File: src/rtl/fpmul_arbiter.sv
// fpmul_arbiter: round-robin sharing of one FPMUL between NREQ requesters, with
// start sequencing, result return and a sticky watchdog for missing completions.
//
// state | meaning
// COOL  | FPMUL in its clear cycle after reset or a response; never issues
// IDLE  | waiting for a request; round-robin pick and operand latch
// ISSUE | gnt + fpm_start pulse, watchdog cleared
// BUSY  | operands held, waiting for fpm_done or watchdog expiry
// RESP  | rsp_valid pulse to the owning requester
// HALT  | watchdog fault; frozen until Rst
module fpmul_arbiter #(
  parameter int NREQ    = 4,
  parameter int TIMEOUT = 16
) (
  input  logic               Clk,
  input  logic               Rst,
  input  logic [NREQ-1:0]    req,
  input  logic [32*NREQ-1:0] req_a,
  input  logic [32*NREQ-1:0] req_b,
  output logic [NREQ-1:0]    gnt,
  output logic [NREQ-1:0]    rsp_valid,
  output logic [31:0]        rsp_p,
  output logic [5:0]         rsp_flags,
  output logic               rsp_err,
  output logic               busy,
  output logic               fault,
  output logic               fpm_start,
  output logic [31:0]        fpm_a,
  output logic [31:0]        fpm_b,
  input  logic               fpm_done,
  input  logic [31:0]        fpm_p,
  input  logic               fpm_of,
  input  logic               fpm_uf,
  input  logic               fpm_nanf,
  input  logic               fpm_inff,
  input  logic               fpm_dnf,
  input  logic               fpm_zf
);
  localparam int IW = (NREQ > 1) ? $clog2(NREQ) : 1;
  localparam int CW = $clog2(TIMEOUT + 1);
  localparam logic [IW-1:0] LAST_RST = IW'(NREQ - 1);
  localparam logic [CW-1:0] WDOG_MAX = CW'(TIMEOUT);

  typedef enum logic [2:0] {COOL, IDLE, ISSUE, BUSY, RESP, HALT} state_t;

  state_t          state_q, state_d;
  logic [IW-1:0]   cur_q, cur_d;
  logic [IW-1:0]   last_q, last_d;
  logic [31:0]     fpm_a_q, fpm_a_d;
  logic [31:0]     fpm_b_q, fpm_b_d;
  logic [CW-1:0]   wdog_q, wdog_d;
  logic [CW-1:0]   wdog_inc;
  logic [31:0]     rsp_p_q, rsp_p_d;
  logic [5:0]      rsp_flags_q, rsp_flags_d;
  logic            rsp_err_q, rsp_err_d;
  logic            fault_q, fault_d;
  logic [NREQ-1:0] gnt_q, gnt_d;
  logic [NREQ-1:0] rsp_valid_q, rsp_valid_d;
  logic            fpm_start_q, fpm_start_d;
  logic            busy_q, busy_d;

  logic [31:0]     op_a [NREQ];
  logic [31:0]     op_b [NREQ];
  logic            win_found;
  logic [IW-1:0]   win_idx;
  logic [IW-1:0]   probe;

  for (genvar g = 0; g < NREQ; g++) begin : g_unpack
    assign op_a[g] = req_a[32*g +: 32];
    assign op_b[g] = req_b[32*g +: 32];
  end

  // Search begins one past the last winner so every requester gets a turn.
  always_comb begin
    win_found = 1'b0;
    win_idx   = '0;
    probe     = '0;
    for (int i = 1; i <= NREQ; i++) begin
      probe = IW'((int'(last_q) + i) % NREQ);
      if (!win_found && req[probe]) begin
        win_found = 1'b1;
        win_idx   = probe;
      end
    end
  end

  always_comb begin
    state_d     = state_q;
    cur_d       = cur_q;
    last_d      = last_q;
    fpm_a_d     = fpm_a_q;
    fpm_b_d     = fpm_b_q;
    wdog_d      = wdog_q;
    rsp_p_d     = rsp_p_q;
    rsp_flags_d = rsp_flags_q;
    rsp_err_d   = rsp_err_q;
    fault_d     = fault_q;
    wdog_inc    = (wdog_q == WDOG_MAX) ? wdog_q : wdog_q + CW'(1);

    case (state_q)
      COOL: state_d = IDLE;
      IDLE: begin
        if (win_found) begin
          cur_d   = win_idx;
          last_d  = win_idx;
          fpm_a_d = op_a[win_idx];
          fpm_b_d = op_b[win_idx];
          state_d = ISSUE;
        end
      end
      ISSUE: begin
        wdog_d  = '0;
        state_d = BUSY;
      end
      BUSY: begin
        wdog_d = wdog_inc;
        // A completion in the expiry cycle still counts as a good result.
        if (fpm_done) begin
          rsp_p_d     = fpm_p;
          rsp_flags_d = {fpm_of, fpm_uf, fpm_nanf, fpm_inff, fpm_dnf, fpm_zf};
          rsp_err_d   = 1'b0;
          state_d     = RESP;
        end else if (wdog_inc == WDOG_MAX) begin
          rsp_p_d     = '0;
          rsp_flags_d = '0;
          rsp_err_d   = 1'b1;
          fault_d     = 1'b1;
          state_d     = RESP;
        end
      end
      RESP:    state_d = fault_q ? HALT : COOL;
      HALT:    state_d = HALT;
      default: state_d = COOL;
    endcase

    gnt_d       = '0;
    rsp_valid_d = '0;
    if (state_d == ISSUE) gnt_d[cur_d] = 1'b1;
    if (state_d == RESP)  rsp_valid_d[cur_d] = 1'b1;
    fpm_start_d = (state_d == ISSUE);
    busy_d      = (state_d == ISSUE) || (state_d == BUSY) || (state_d == RESP);
  end

  always_ff @(posedge Clk or posedge Rst) begin
    if (Rst) begin
      state_q     <= COOL;
      cur_q       <= '0;
      last_q      <= LAST_RST;
      fpm_a_q     <= '0;
      fpm_b_q     <= '0;
      wdog_q      <= '0;
      rsp_p_q     <= '0;
      rsp_flags_q <= '0;
      rsp_err_q   <= 1'b0;
      fault_q     <= 1'b0;
      gnt_q       <= '0;
      rsp_valid_q <= '0;
      fpm_start_q <= 1'b0;
      busy_q      <= 1'b0;
    end else begin
      state_q     <= state_d;
      cur_q       <= cur_d;
      last_q      <= last_d;
      fpm_a_q     <= fpm_a_d;
      fpm_b_q     <= fpm_b_d;
      wdog_q      <= wdog_d;
      rsp_p_q     <= rsp_p_d;
      rsp_flags_q <= rsp_flags_d;
      rsp_err_q   <= rsp_err_d;
      fault_q     <= fault_d;
      gnt_q       <= gnt_d;
      rsp_valid_q <= rsp_valid_d;
      fpm_start_q <= fpm_start_d;
      busy_q      <= busy_d;
    end
  end

  assign gnt       = gnt_q;
  assign rsp_valid = rsp_valid_q;
  assign rsp_p     = rsp_p_q;
  assign rsp_flags = rsp_flags_q;
  assign rsp_err   = rsp_err_q;
  assign busy      = busy_q;
  assign fault     = fault_q;
  assign fpm_start = fpm_start_q;
  assign fpm_a     = fpm_a_q;
  assign fpm_b     = fpm_b_q;

endmodule
File: config.mk
export PLATFORM = ihp-sg13g2
export DESIGN_NAME = fpmul_arbiter
export DESIGN_NICKNAME = d
export VERILOG_FILES = /design/src/rtl/fpmul_arbiter.sv
export SDC_FILE = /design/constraint.sdc
export NUM_CORES = 1
export LEC_CHECK = 0
export BUFFER_PORTS_ARGS = -buffer_cell sg13g2_buf_2
export CAP_MARGIN = 20
export CELL_PAD_IN_SITES_DETAIL_PLACEMENT = 1
export CELL_PAD_IN_SITES_GLOBAL_PLACEMENT = 2
export CORE_MARGIN = 24
export CORE_UTILIZATION = 30
export CTS_BUF_LIST = sg13g2_buf_8
export DETAILED_ROUTE_END_ITERATION = 12
export HOLD_SLACK_MARGIN = 0.06
export PLACE_DENSITY = 0.91
export SLEW_MARGIN = 20
export SYNTH_ARGS = -nofsm -noshare
export SYNTH_HDL_FRONTEND = slang
export SYNTH_SLANG_ARGS = --single-unit
export TNS_END_PERCENT = 30
File: constraint.sdc
create_clock -name Clk -period 3.39 [get_ports Clk]
set_clock_uncertainty 0.1 [all_clocks]
set_input_delay 0.678 -clock Clk [delete_from_list [all_inputs] [get_ports Clk]]
set_output_delay 0.678 -clock Clk [all_outputs]
set_load 0.02 [all_outputs]
# Yosys cells after proc, flatten, opt, wreduce, memory -nomap -nowiden
# Cells that the tools add are included.
# totals
reg_bits	126
input_bits	301
out_inout_bits	114
word_cells	94
# op_classes
n_addsub	5
magnitude_cmp	7
n_eq_ne	10
muxes	41
bitwise_logic	2
reduce_logical	15
# op_table
cell	count
two-way mux 32 bit	6
binary-select mux 32 bit (select 2 bit)	2
one-hot mux 3 bit (6 select lines)	1
< comparator 2 x 3 -> 1 bit, second input constant	5
equality test 3 x 2 -> 1 bit, second input constant	4
two-way mux 2 bit	6
two-way mux 3 bit	4
two-way mux 6 bit	2
two-way mux 1 bit	11
equality test 5 bit, second input constant	2
one-hot mux 5 bit (2 select lines)	1
equality test 3 bit, second input constant	3
binary-select mux 1 bit (select 2 bit)	4
two-way mux 4 bit	2
adder 5 x 1 -> 5 bit, second input constant	1
two-way mux 5 bit	1
adder 2 x 1 -> 2 bit, second input constant	2
adder 2 bit, second input constant	2
logical AND 1 bit	4
AND reduction 2 bit	2
nonzero test 2 bit	2
equality test 3 x 1 -> 1 bit, second input constant	1
>= comparator 3 bit, second input constant	1
logical NOT 1 bit	3
other kinds (7)	8

# Logic depth before layout (Yosys ltp)
# Gate-level depths: netlist of run 1.
# logic_depth
ltp_word	20
depth_mapped	11
mapped_depth_nobuf	7

# Least setup slack after synthesis of run 1
# Ideal clock, no wire load.
# synth_timing
kind	input to register
start	input port req[0]
end	register fpm_a_q[10], in the netlist fpm_a[10]
setup_ps	120
t_arrival_ps	1486
required_time_ps	3170
setup_slack_ps	1684
cell_stages	11
path_buffers	4
path_cell_list	or2_1 -> nor3_1 -> nand2b_1 -> buf_8 -> inv_2 -> and2_1 -> buf_4 -> buf_8 -> buf_8 -> a22oi_1 -> nand2_1
# synth_via
elab_chain_cells	16
elab_cells_between_ends	27
classes_between	19 x mux; 1 x bitwise; 7 x reduce/logical
# synth_lines
item	line	rtl
start, declared	17	input logic [NREQ-1:0] req,
binary-select mux 1 bit (select 2 bit)	80	if (!win_found && req[probe]) begin
two-way mux 1 bit (not written as such)	80	
two-way mux 1 bit	80	
logical NOT 1 bit	80	
logical AND 1 bit	80	
two-way mux 1 bit	80	
logical NOT 1 bit	80	
logical AND 1 bit	80	
two-way mux 1 bit	80	
logical NOT 1 bit	80	
logical AND 1 bit	80	
two-way mux 2 bit	80	
NOT 2 -> 3 bit (not written as such)	106	fpm_a_d = op_a[win_idx];
binary-select mux 32 bit (select 2 bit)	106	
two-way mux 32 bit (not written as such) (2 in a row)	106	
end signal, assigned	164	fpm_a_q <= fpm_a_d;
end, declared	49	logic [31:0] fpm_a_q, fpm_a_d;
# Parallel ways exist; a longest one is shown, timed or not. The select of a mux whose other input is x is not followed.
# A chain may end at the register's enable or synchronous reset.

# Worst setup path in the final report of run 1
# layout_timing
start	input port req[3]
end	register fpm_b_q[8], in the netlist fpm_b[8]
# layout_via
elab_chain_cells	16
elab_cells_between_ends	27
classes_between	19 x mux; 1 x bitwise; 7 x reduce/logical
# layout_lines
item	line	rtl
binary-select mux 1 bit (select 2 bit)	80	
two-way mux 1 bit (not written as such)	80	
two-way mux 1 bit	80	
logical NOT 1 bit	80	
logical AND 1 bit	80	
two-way mux 1 bit	80	
logical NOT 1 bit	80	
logical AND 1 bit	80	
two-way mux 1 bit	80	
logical NOT 1 bit	80	
logical AND 1 bit	80	
two-way mux 2 bit	80	
NOT 2 -> 3 bit (not written as such)	107	fpm_b_d = op_b[win_idx];
binary-select mux 32 bit (select 2 bit)	107	
two-way mux 32 bit (not written as such) (2 in a row)	107	
end signal, assigned	165	fpm_b_q <= fpm_b_d;
end, declared	50	logic [31:0] fpm_b_q, fpm_b_d;
# Parallel ways exist; a longest one is shown, timed or not. The select of a mux whose other input is x is not followed.

==> reports/metrics.yaml, run 1 <==
status:
  status: "finished, violations left"
  violations: "max-fanout violations"
cts:
  clock_sinks: 126
  clockBufferDepth: 3
  cts_buffers: 49
  cts_tree: "built"
  cts_post_setup_buffers_inserted: 0
  cts_resized: 0
  root_buffer: "buf_8"
  clkTransAtPathRegs_ns: 0.02
  htreeDepth: 5
  insertion_delay_ns: 0.30
  hold_buffers: 0
pwr:
  leakage_nw: 1510
  vdd_drop_max_uv: 3430
  power_density_mw_per_mm2: 228
  finalPower_mw: 3.94
logic_synthesis:
  ys_ff_latch: 126
  syn_area_mm2: 0.0127
  syn_area_per_cell_um2: 19.5
  syn_inst: 651
  synth_flop_cell: "dfrbpq_1"
  ys_warn_count: 1
  synthTopCellsByArea: "dfrbpq_1 49%, mux2_1 18%, nand2_1 7.6%"
  seq_area_frac_synth_pct: 48.6
  yosysTopAreaCell: "dfrbpq_1"
  ys_types: 31
  yosys-top-cells-count: "133 x nand2_1, 129 x mux2_1, 126 x dfrbpq_1"
  yosys.cell_count.top_type: "nand2_1"
  synth_nets: 952
  synth_top_area_share_pct: 48.6
grt:
  grtUsagemetal3_pct: 14.9
  grt_pass1_vias: 7557
  grt_max_degree: 17
  antenna_found_initial: 0
  use_metal2_pct: 19.3
  grt.busiest_layer: "Metal2"
  track_usage_pct: 8.45
  overflow: 0
  globalRoutemetal4Util_pct: 0
  grt_pass1_wl_mm: 59.8
floorplanning:
  die_h_um: 254
  ios: 415
  die_area_mm2: 0.0644
  n_tap_cell: 0
  core_area_mm2: 0.0412
  die-width_um: 254
  start_util_pct: 30.8
  rows: 53
final_layout:
  drive_above_1_share_pct: 41.5
  multi_input_area_mm2: 0.00546
  regArea_mm2: 0.00617
  finish.utilization_pct: 42.0
  synthToLayoutAreaGrowth_pct: 36.1
  nFillCells: 2905
  num_antenna_cells: 0
  nNetsFinal: 1453
timing:
  slew_headroom_pct: 85.5
  finalSetupViolCount: 0
  tns_ns: 0
  maxSlewViolCount: 0
  period_minus_slack_ns: 2.23
  rsz0062_at_grt: "no"
  fin_ws_ns: 1.16
  whs_ns: 0.204
  hold_violations: 0
  finalCritPeriodShare_pct: 65.7
  fmax_mhz: 449
  drv_fanout: 1
  worst_slew_pin_slew_ns: 0.363
drt:
  drtIter0Drc: 224
  vias: 6510
  drt_wl_total_mm: 42.3
  ant_nets: 0
  wl_metal2_mm: 21.4
  drt_first_pass_iters: 4
  wl_metal3_mm: 20.8
  wl_metal4_um: 81
  drc_errors: 0
  wire_per_inst_um: 36.7
  avgViaCountPerCell: 5.65
placement:
  io_buffers: 414
  place_hpwl_mm: 36.1
  preCtsSetupSlack_ns: 0.854
  globalplace.congestion: 0.631
critical_path:
  cp.arrival_ns: 2.30
  crit_path_start_kind: "input port"
  path_max_fanout: 8
  cp.required_ns: 3.47
  crit_type: "in -> reg"
  end_kind: "flip-flop"
job:
  drv_cap: 0
worst_hold_path:
  hp-class: "reg -> reg"
-- routing by layer --
| metal | vias up | share of wire [%] |
|---|---|---|
| Metal5 | - | 0 |
| Metal4 | 0 | 0.19 |
| Metal3 | 22 | 49 |
| Metal2 | 3106 | 51 |
| Metal1 | 3382 | - |
-- through the flow --
stage	area, um2	cells
2_1_floorplan	12700	651
6_report	17300	1152
3_3_place_gp	16100	1101
3_5_place_dp	16100	1101
4_1_cts	17300	1152
5_1_grt	17300	1152
-- final cells by class --
type | instances | share of cell area (%)
flip-flops and latches | 126 | 35.7
multi-input cells | 462 | 31.6
clock buffers | 49 | 6.69
clock inverters | 2 | 0.0630
inverters | 13 | 0.431
repair buffers | 500 | 25.5
-- final timing paths --
check / startpoint / slack [ns] / to / cells after the start
min in group asynchronous: Rst / 0.74 / fpm_a[24] / 2
worst min-delay path: fault / 0.20 / fault / 2
max in group asynchronous: Rst / 1.71 / fpm_a[0] / 5
worst max register to register: last_q[1] / 1.46 / fpm_b[8] / 9
worst min register to register: fault / 0.20 / fault / 2
worst max-delay path: req[3] / 1.16 / fpm_b[8] / 10
-- logic make-up (layout without fill, tap and decap cells) --
| group | count (synthesis) | after routing | share of synthesized area, % |
|---|---|---|---|
| AOI/OAI and AO/OA | 124 | 124 | 11.1 |
| xor gates and xnor gates | 2 | 2 | 0.229 |
| buffers and inverters | 63 | 564 | 8.33 |
| DFF | 126 | 126 | 48.6 |
| muxes | 129 | 129 | 18.4 |
| and+or+nand+nor | 207 | 207 | 13.2 |
-- cells in the final DEF, fill, tap and decap left out, types with 4 or more instances in the layout --
cell / instances
nor3_1: 7
mux2_1: 129
a22oi_1: 67
nand2_1: 133
dfrbpq_1: 126
buf_2: 416
a21o_1: 41
buf_1: 83
inv_1: 13
a21oi_1: 4
buf_8: 50
and2_1: 43
o21ai_1: 8
nand2b_1: 5
-- registers in the layout (all words and copies together) (netlist names) --
register,count
rsp_flags,6
rsp_valid,4
rsp_p,32
state_q,3
fpm_b,32
last_q,2
cur_q,2
gnt,4
fpm_a,32
busy,1
fpm_start,1
fault,1
wdog_q,5
rsp_err,1
-- power by group --
group / switching [mW] / internal (mW)
sequential: 0.00712 / 2.03
combinational: 0.137 / 0.204
clock: 0.509 / 1.06
-- worst max-delay path: stages --
cell     delay (ns)
buf_2          0.08
nor2b_1        0.15
a21oi_1        0.07
o21ai_1        0.31
buf_8          0.18
buf_1          0.21
buf_1          0.26
mux2_1         0.21
a22oi_1        0.08
nand2_1        0.08
Power figures use the tool's default switching activity.
==> run 2: changes to the inputs <==
--- a/config.mk
+++ b/config.mk
@@ -5,16 +5,17 @@
 export SDC_FILE = /design/constraint.sdc
 export NUM_CORES = 1
 export LEC_CHECK = 0
+export ABC_AREA = 1
 export BUFFER_PORTS_ARGS = -buffer_cell sg13g2_buf_2
 export CAP_MARGIN = 20
 export CELL_PAD_IN_SITES_DETAIL_PLACEMENT = 1
 export CELL_PAD_IN_SITES_GLOBAL_PLACEMENT = 2
 export CORE_MARGIN = 24
-export CORE_UTILIZATION = 30
+export CORE_UTILIZATION = 26
 export CTS_BUF_LIST = sg13g2_buf_8
 export DETAILED_ROUTE_END_ITERATION = 12
 export HOLD_SLACK_MARGIN = 0.06
-export PLACE_DENSITY = 0.91
+export PLACE_DENSITY = 0.87
 export SLEW_MARGIN = 20
 export SYNTH_ARGS = -nofsm -noshare
 export SYNTH_HDL_FRONTEND = slang
==> constraint.sdc (replaced) <==
create_clock -name Clk -period 1.9 [get_ports Clk]
set_clock_uncertainty 0.1 [all_clocks]
set_input_delay 0.38 -clock Clk [delete_from_list [all_inputs] [get_ports Clk]]
set_output_delay 0.38 -clock Clk [all_outputs]
set_load 0.02 [all_outputs]
==> reports/metrics.yaml, run 2 <==
placement:
  preCtsSetupSlack_ns: -0.176  # -1.03 ns
  globalplace.congestion: 0.604  # -4.3%
  io_buffers: 414  # unchanged
  postPlaceCellArea_mm2: 0.0197  # +22%
  place_hpwl_mm: 46.2  # +28%
critical_path:
  crit_path_start_kind: "flip-flop"
  crit_type: "reg -> reg"
  max_stage_delay_ns: 0.26  # -0.05 ns
  path_max_fanout: 8  # unchanged
  critPathMostFrequentCell: "nand2_1"
  cpMaxStageDelayCell: "dfrbpq_2"
  end_kind: "flip-flop"
  worstPathCellList: "inv_8, nor2_2, nor3_1, nor2_2, buf_2, nand4_1, nand3_1, buf_2, buf_8, buf_4, buf_4, nand3_1, nand2_1, nand2_1, nand2_1"
  cp.arrival_ns: 1.80  # -0.50 ns
  cp.required_ns: 1.98  # -1.49 ns
  rrSetupSlack_ns: 0.18  # -1.28 ns
final_layout:
  regArea_mm2: 0.00617  # about the same
  final_common_cell: "buf_2"
  layout_common_cells: "453 x buf_2, 332 x nand2_1, 245 x nand3_1"
  num_antenna_cells: 0  # unchanged
  synthToLayoutAreaGrowth_pct: 37.2
  drive_above_1_share_pct: 33.7  # -7.8 points
  nFillCells: 4426  # +52%
  multi_input_area_mm2: 0.00672  # +23%
  final_area_mm2: 0.0209  # +21%
  nNetsFinal: 2078  # +43%
timing:
  finalCritPeriodShare_pct: 90.6
  tns_ns: 0  # unchanged
  period_minus_slack_ns: 1.72
  fin_ws_ns: 0.179  # -0.983 ns
  drv_fanout: 1  # unchanged
  slew_headroom_pct: 85.4  # -0.13 points
  hold_violations: 0  # unchanged
  worst_slew_pin_slew_ns: 0.367  # +0.00335 ns
  maxSlewViolCount: 0  # unchanged
  rsz0062_at_grt: "yes"
  finalSetupViolCount: 0  # unchanged
  fmax_mhz: 581
floorplanning:
  rows: 63  # +19%
  die-width_um: 290  # +14%
  n_tap_cell: 0  # unchanged
  die_area_mm2: 0.0842  # +31%
  core_area_mm2: 0.0576  # +40%
  ios: 415  # unchanged
  die_h_um: 290  # +14%
  start_util_pct: 26.5  # -4.4 points
drt:
  drt_wl_total_mm: 54.2  # +28%
  drtIter0Drc: 480  # +110%
  wire_per_inst_um: 30.5  # -17%
  drt_first_pass_iters: 4  # unchanged
  avgViaCountPerCell: 5.27  # -6.7%
  drc_errors: 0  # unchanged
  vias: 9365  # +44%
  ant_nets: 0  # unchanged
worst_hold_path:
  hp-class: "in -> reg"
logic_synthesis:
  yosysTopAreaCell: "dfrbpq_1"
  syn_area_per_cell_um2: 12.4  # -36%
  yosys.cell_count.top_type: "nand2_1"
  ys_warn_count: 1  # unchanged
  ys_ff_latch: 126  # unchanged
  syn_inst: 1227  # +88%
  synth_nets: 1528  # +61%
  syn_area_mm2: 0.0152  # +20%
  ys_types: 23  # -26%
  synth_top_area_share_pct: 40.5  # -8.1 points
  yosys-top-cells-count: "333 x nand2_1, 245 x nand3_1, 226 x inv_1"
  synth_flop_cell: "dfrbpq_1"
  seq_area_frac_synth_pct: 40.5  # -8.1 points
  synthTopCellsByArea: "dfrbpq_1 40%, nand2_1 16%, nand3_1 15%"
grt:
  antenna_found_initial: 0  # unchanged
  grt_max_degree: 17  # unchanged
  grt_pass1_vias: 10400  # +37%
  track_usage_pct: 8.30  # -0.15 points
  overflow: 0  # unchanged
  grt_pass1_wl_mm: 78.6  # +31%
cts:
  cts_buffers: 49  # unchanged
  cts_tree: "built"
  hold_buffers: 0  # unchanged
  clockBufferDepth: 3  # unchanged
  root_buffer: "buf_8"
  insertion_delay_ns: 0.30  # about the same
  clock_sinks: 126  # unchanged
  htreeDepth: 5  # unchanged
  clkTransAtPathRegs_ns: 0.03  # about the same
job:
  drv_cap: 0  # unchanged
status:
  violations: "max-fanout violations"
  status: "finished, violations left"
[run 2: cell count changes in the layout (fill, tap and decap cells not counted), sizes merged, moves of 16 or more]
cell / before / now
a21o: 41 / 2
buf: 549 / 629
inv: 15 / 230
a22oi: 67 / 0
nor2: 4 / 20
nand2: 135 / 368
nand3: 1 / 245
and2: 43 / 0
o21ai: 8 / 51
mux2: 129 / 0
nand2b: 5 / 82
[run 2: worst max-delay path: cells and delay by family (launching register included)]
family | cells | cell delay, ns
simple gates | 9 | 0.68
buf+inv | 6 | 0.56
flops | 1 | 0.26
[run 2: logic make-up after synthesis]
kind of cell | Yosys count | share of synthesized area, %
buffers and inverters | 309 | 15.5
AO/OA/AOI/OAI | 58 | 3.50
flip-flops | 126 | 40.5
AND/OR/NAND/NOR | 728 | 40.0
XOR/XNOR | 6 | 0.571
[run 2: layout make-up]
| type | count | area share (%) |
|---|---|---|
| Multi-Input combinational cell | 792 | 32.1 |
| Sequential cell | 126 | 29.5 |
| Timing Repair Buffer | 580 | 26.7 |
| Inverter | 228 | 6.06 |
| Clock buffer | 49 | 5.52 |
| Clock inverter | 2 | 0.0520 |
[run 2: final timing paths]
path | endpoint | from | depth (start not counted)
min | rsp_p[12] | fpm_p[12] | 3
min in group asynchronous | rsp_p[4] | Rst | 2
max reg2reg | fpm_b[6] | last_q[0] | 15
max | fpm_b[6] | last_q[0] | 15
min reg2reg | rsp_p[29] | rsp_p[29] | 2
max in group asynchronous | busy | Rst | 5
[run 2: per-layer routing]
metal / wire [um] / vias to the layer above / part of all wire, % / track usage (%)
Metal5: 75 / - / 0.14 / 0
Metal2: 29400 / 4308 / 54 / 20.6
Metal3: 23800 / 112 / 44 / 13.1
Metal4: 926 / 2 / 1.7 / 0.193
Metal1: - / 4943 / - / -
[run 2: metrics by stage]
step	hold WS (ns)	util (%)	cells
after CTS	0.123	36.2	1776
after global placement	0.178	34.1	1723
final	0.150	36.3	1777
after detailed placement	0.183	34.2	1724
after global routing	0.100	36.3	1777
after floorplan	0.185	-	1227
[run 2: what timing repair did]
action                                 in CTS  in global routing
setup buffers                               1                  1
pin swaps                                   1                  8
gates resized for setup                     1                 15
setup endpoints to repair                  17                 43
endpoints found under the hold margin       0                  0
Power of run 2 is left out: the tool's default activity adds up to more than one toggle a clock period on the data nets, which glitch-free logic cannot reach.
==> run 3: changes to the inputs <==
--- a/config.mk
+++ b/config.mk
@@ -11,11 +11,11 @@
 export CELL_PAD_IN_SITES_DETAIL_PLACEMENT = 1
 export CELL_PAD_IN_SITES_GLOBAL_PLACEMENT = 2
 export CORE_MARGIN = 24
-export CORE_UTILIZATION = 26
-export CTS_BUF_LIST = sg13g2_buf_8
+export CORE_UTILIZATION = 25
+export CTS_BUF_LIST = sg13g2_buf_4 sg13g2_buf_8 sg13g2_buf_16
 export DETAILED_ROUTE_END_ITERATION = 12
 export HOLD_SLACK_MARGIN = 0.06
-export PLACE_DENSITY = 0.87
+export PLACE_DENSITY = 0.85
 export SLEW_MARGIN = 20
 export SYNTH_ARGS = -nofsm -noshare
 export SYNTH_HDL_FRONTEND = slang
==> reports/metrics.yaml, run 3 (synthesized netlist as in run 2, its figures left out) <==
cts:
  clockBufferDepth: 3  # unchanged
  root_buffer: "buf_8"
  cts_tree: "built"
  htreeDepth: 5  # unchanged
  clkTransAtPathRegs_ns: 0.03  # about the same
  clock_sinks: 126  # unchanged
  insertion_delay_ns: 0.37  # +0.07 ns
  cts_buffers: 49  # unchanged
placement:
  place_hpwl_mm: 47.7  # +3.2%
  globalplace.congestion: 0.587  # -2.8%
  io_buffers: 414  # unchanged
final_layout:
  synthToLayoutAreaGrowth_pct: 41.5
  drive_above_1_share_pct: 32.2  # -1.5 points
  num_antenna_cells: 0  # unchanged
  final_common_cell: "buf_2"
  finish.utilization_pct: 36.1  # -0.18 points
  layout_common_cells: "435 x buf_2, 333 x nand2_1, 245 x nand3_1"
  nNetsFinal: 2105  # +1.3%
  nFillCells: 4575  # +3.4%
timing:
  period_minus_slack_ns: 1.77  # +0.0472 ns
  finalCritPeriodShare_pct: 93.1  # +2.5 points
  maxSlewViolCount: 0  # unchanged
  hold_violations: 0  # unchanged
  rsz0062_at_grt: "no"
  worst_slew_pin_slew_ns: 0.327  # -0.0395 ns
  finalSetupViolCount: 0  # unchanged
  fmax_mhz: 565  # -2.7%
  slew_headroom_pct: 87.0  # +1.6 points
  drv_fanout: 1  # unchanged
floorplanning:
  ios: 415  # unchanged
  start_util_pct: 25.5  # -0.92 points
  core_area_mm2: 0.0597  # +3.6%
  die_area_mm2: 0.0870  # +3.3%
  die-width_um: 295  # +1.7%
  n_tap_cell: 0  # unchanged
  rows: 64  # +1.6%
  die_h_um: 295  # +1.7%
critical_path:
  crit_type: "reg -> reg"
  crit-reg2reg-capture: "fpm_b[7]"
  crit_path_start_kind: "flip-flop"
  worstPathCellList: "buf_8, nor2_2, nor3_1, nor2_2, nand2_1, nand3_1, nand2_2, buf_2, buf_8, buf_8, buf_4, nand2b_1, nand3_1, nand2_1, nand2_1, nand2_1"
  critPathMostFrequentCell: "nand2_1"
  cpMaxStageDelayCell: "dfrbpq_1"
  crit_buf_inv: 5  # -1
  rrSetupSlack_ns: 0.13  # -0.05 ns
  max_stage_delay_ns: 0.19  # -0.07 ns
  reg2reg_depth: 16  # +1
  critPathLaunch: "last_q[0]"
  path_max_fanout: 8  # unchanged
  path_depth: 16  # +1
  crit_family: "simple AND/OR/NAND/NOR gates"
  endpoint: "fpm_b[7]"
  end_kind: "flip-flop"
  r2r_start: "last_q[0]"
  cp.required_ns: 2.05  # +0.07 ns
  cp.arrival_ns: 1.92  # +0.12 ns
drt:
  drtIter0Drc: 543  # +13%
  avgViaCountPerCell: 5.31  # +0.74%
  ant_nets: 0  # unchanged
  drt_wl_total_mm: 56.7  # +4.6%
  drc_errors: 0  # unchanged
  vias: 9578  # +2.3%
  wire_per_inst_um: 31.4  # +3.0%
  drt_first_pass_iters: 4  # unchanged
grt:
  grt_pass1_vias: 10500  # +0.88%
  antenna_found_initial: 0  # unchanged
  overflow: 0  # unchanged
  grt_max_degree: 17  # unchanged
  grt_pass1_wl_mm: 80.2  # +2.0%
  track_usage_pct: 8.29  # about the same
status:
  violations: "max-fanout violations"
  status: "finished, violations left"
job:
  drv_cap: 0  # unchanged
worst_hold_path:
  hp-class: "in -> reg"
## run 3: cell count changes in the layout (fill, tap and decap cells not counted), sizes merged
cell / delta
buf: +11
dlygate4sd3: +16
## run 3: worst min-delay path, cell delays in order
cell and delay [ns]:
buf_2 0.06, inv_1 0.03, o21ai_1 0.06
## run 3: metrics by stage
stage	setup WS, ns	instance area (um2)	TNS (ns)	hold WS (ns)	instances
floorplan	0.108	15200	0	0.185	1227
global placement	-0.0123	19700	-0.0410	0.178	1734
detailed placement	-0.0507	19700	-0.675	0.181	1734
CTS	0.103	21400	0	0.0616	1792
global route	0.0119	21600	0	0.0606	1804
finish	0.131	21600	0	0.0940	1804
## run 3: layout make-up
class / instances / area, um2 / area share (%)
inverter: 228 / 1270 / 5.88
clock inverter: 2 / 10.9 / 0.0505
clock buffer: 49 / 1500 / 6.97
timing repair buffer: 607 / 5900 / 27.3
multi-input combinational: 792 / 6710 / 31.1
sequential: 126 / 6170 / 28.6
## run 3: per-layer routing
layer	global-route usage, %	vias up	wire length [um]
Metal3	13.0	99	24300
Metal1	-	5006	-
Metal5	0	-	0
Metal2	20.8	4473	31300
Metal4	0.174	0	1060
## run 3: what timing repair did
item / in CTS / in global routing
endpoints found under the setup margin: 0 / 27
hold buffers: 7 / 9
hold endpoints to repair: 7 / 9
gates resized for setup: 0 / 2
setup buffers: 0 / 3
## run 3: worst min path at each step
stage                             from            to  slack, ns  depth (start not counted)
after floorplan              wdog_q[0]     wdog_q[0]       0.19                          1
after global placement        rsp_p[1]      rsp_p[1]       0.18                          2
after detailed placement  rsp_flags[2]  rsp_flags[2]       0.18                          2
after CTS                    fpm_p[16]     rsp_p[16]       0.06                          3
after global routing          fpm_p[3]      rsp_p[3]       0.06                          3
final                        fpm_p[25]     rsp_p[25]       0.09                          3
Power of run 3 is left out for the same reason.
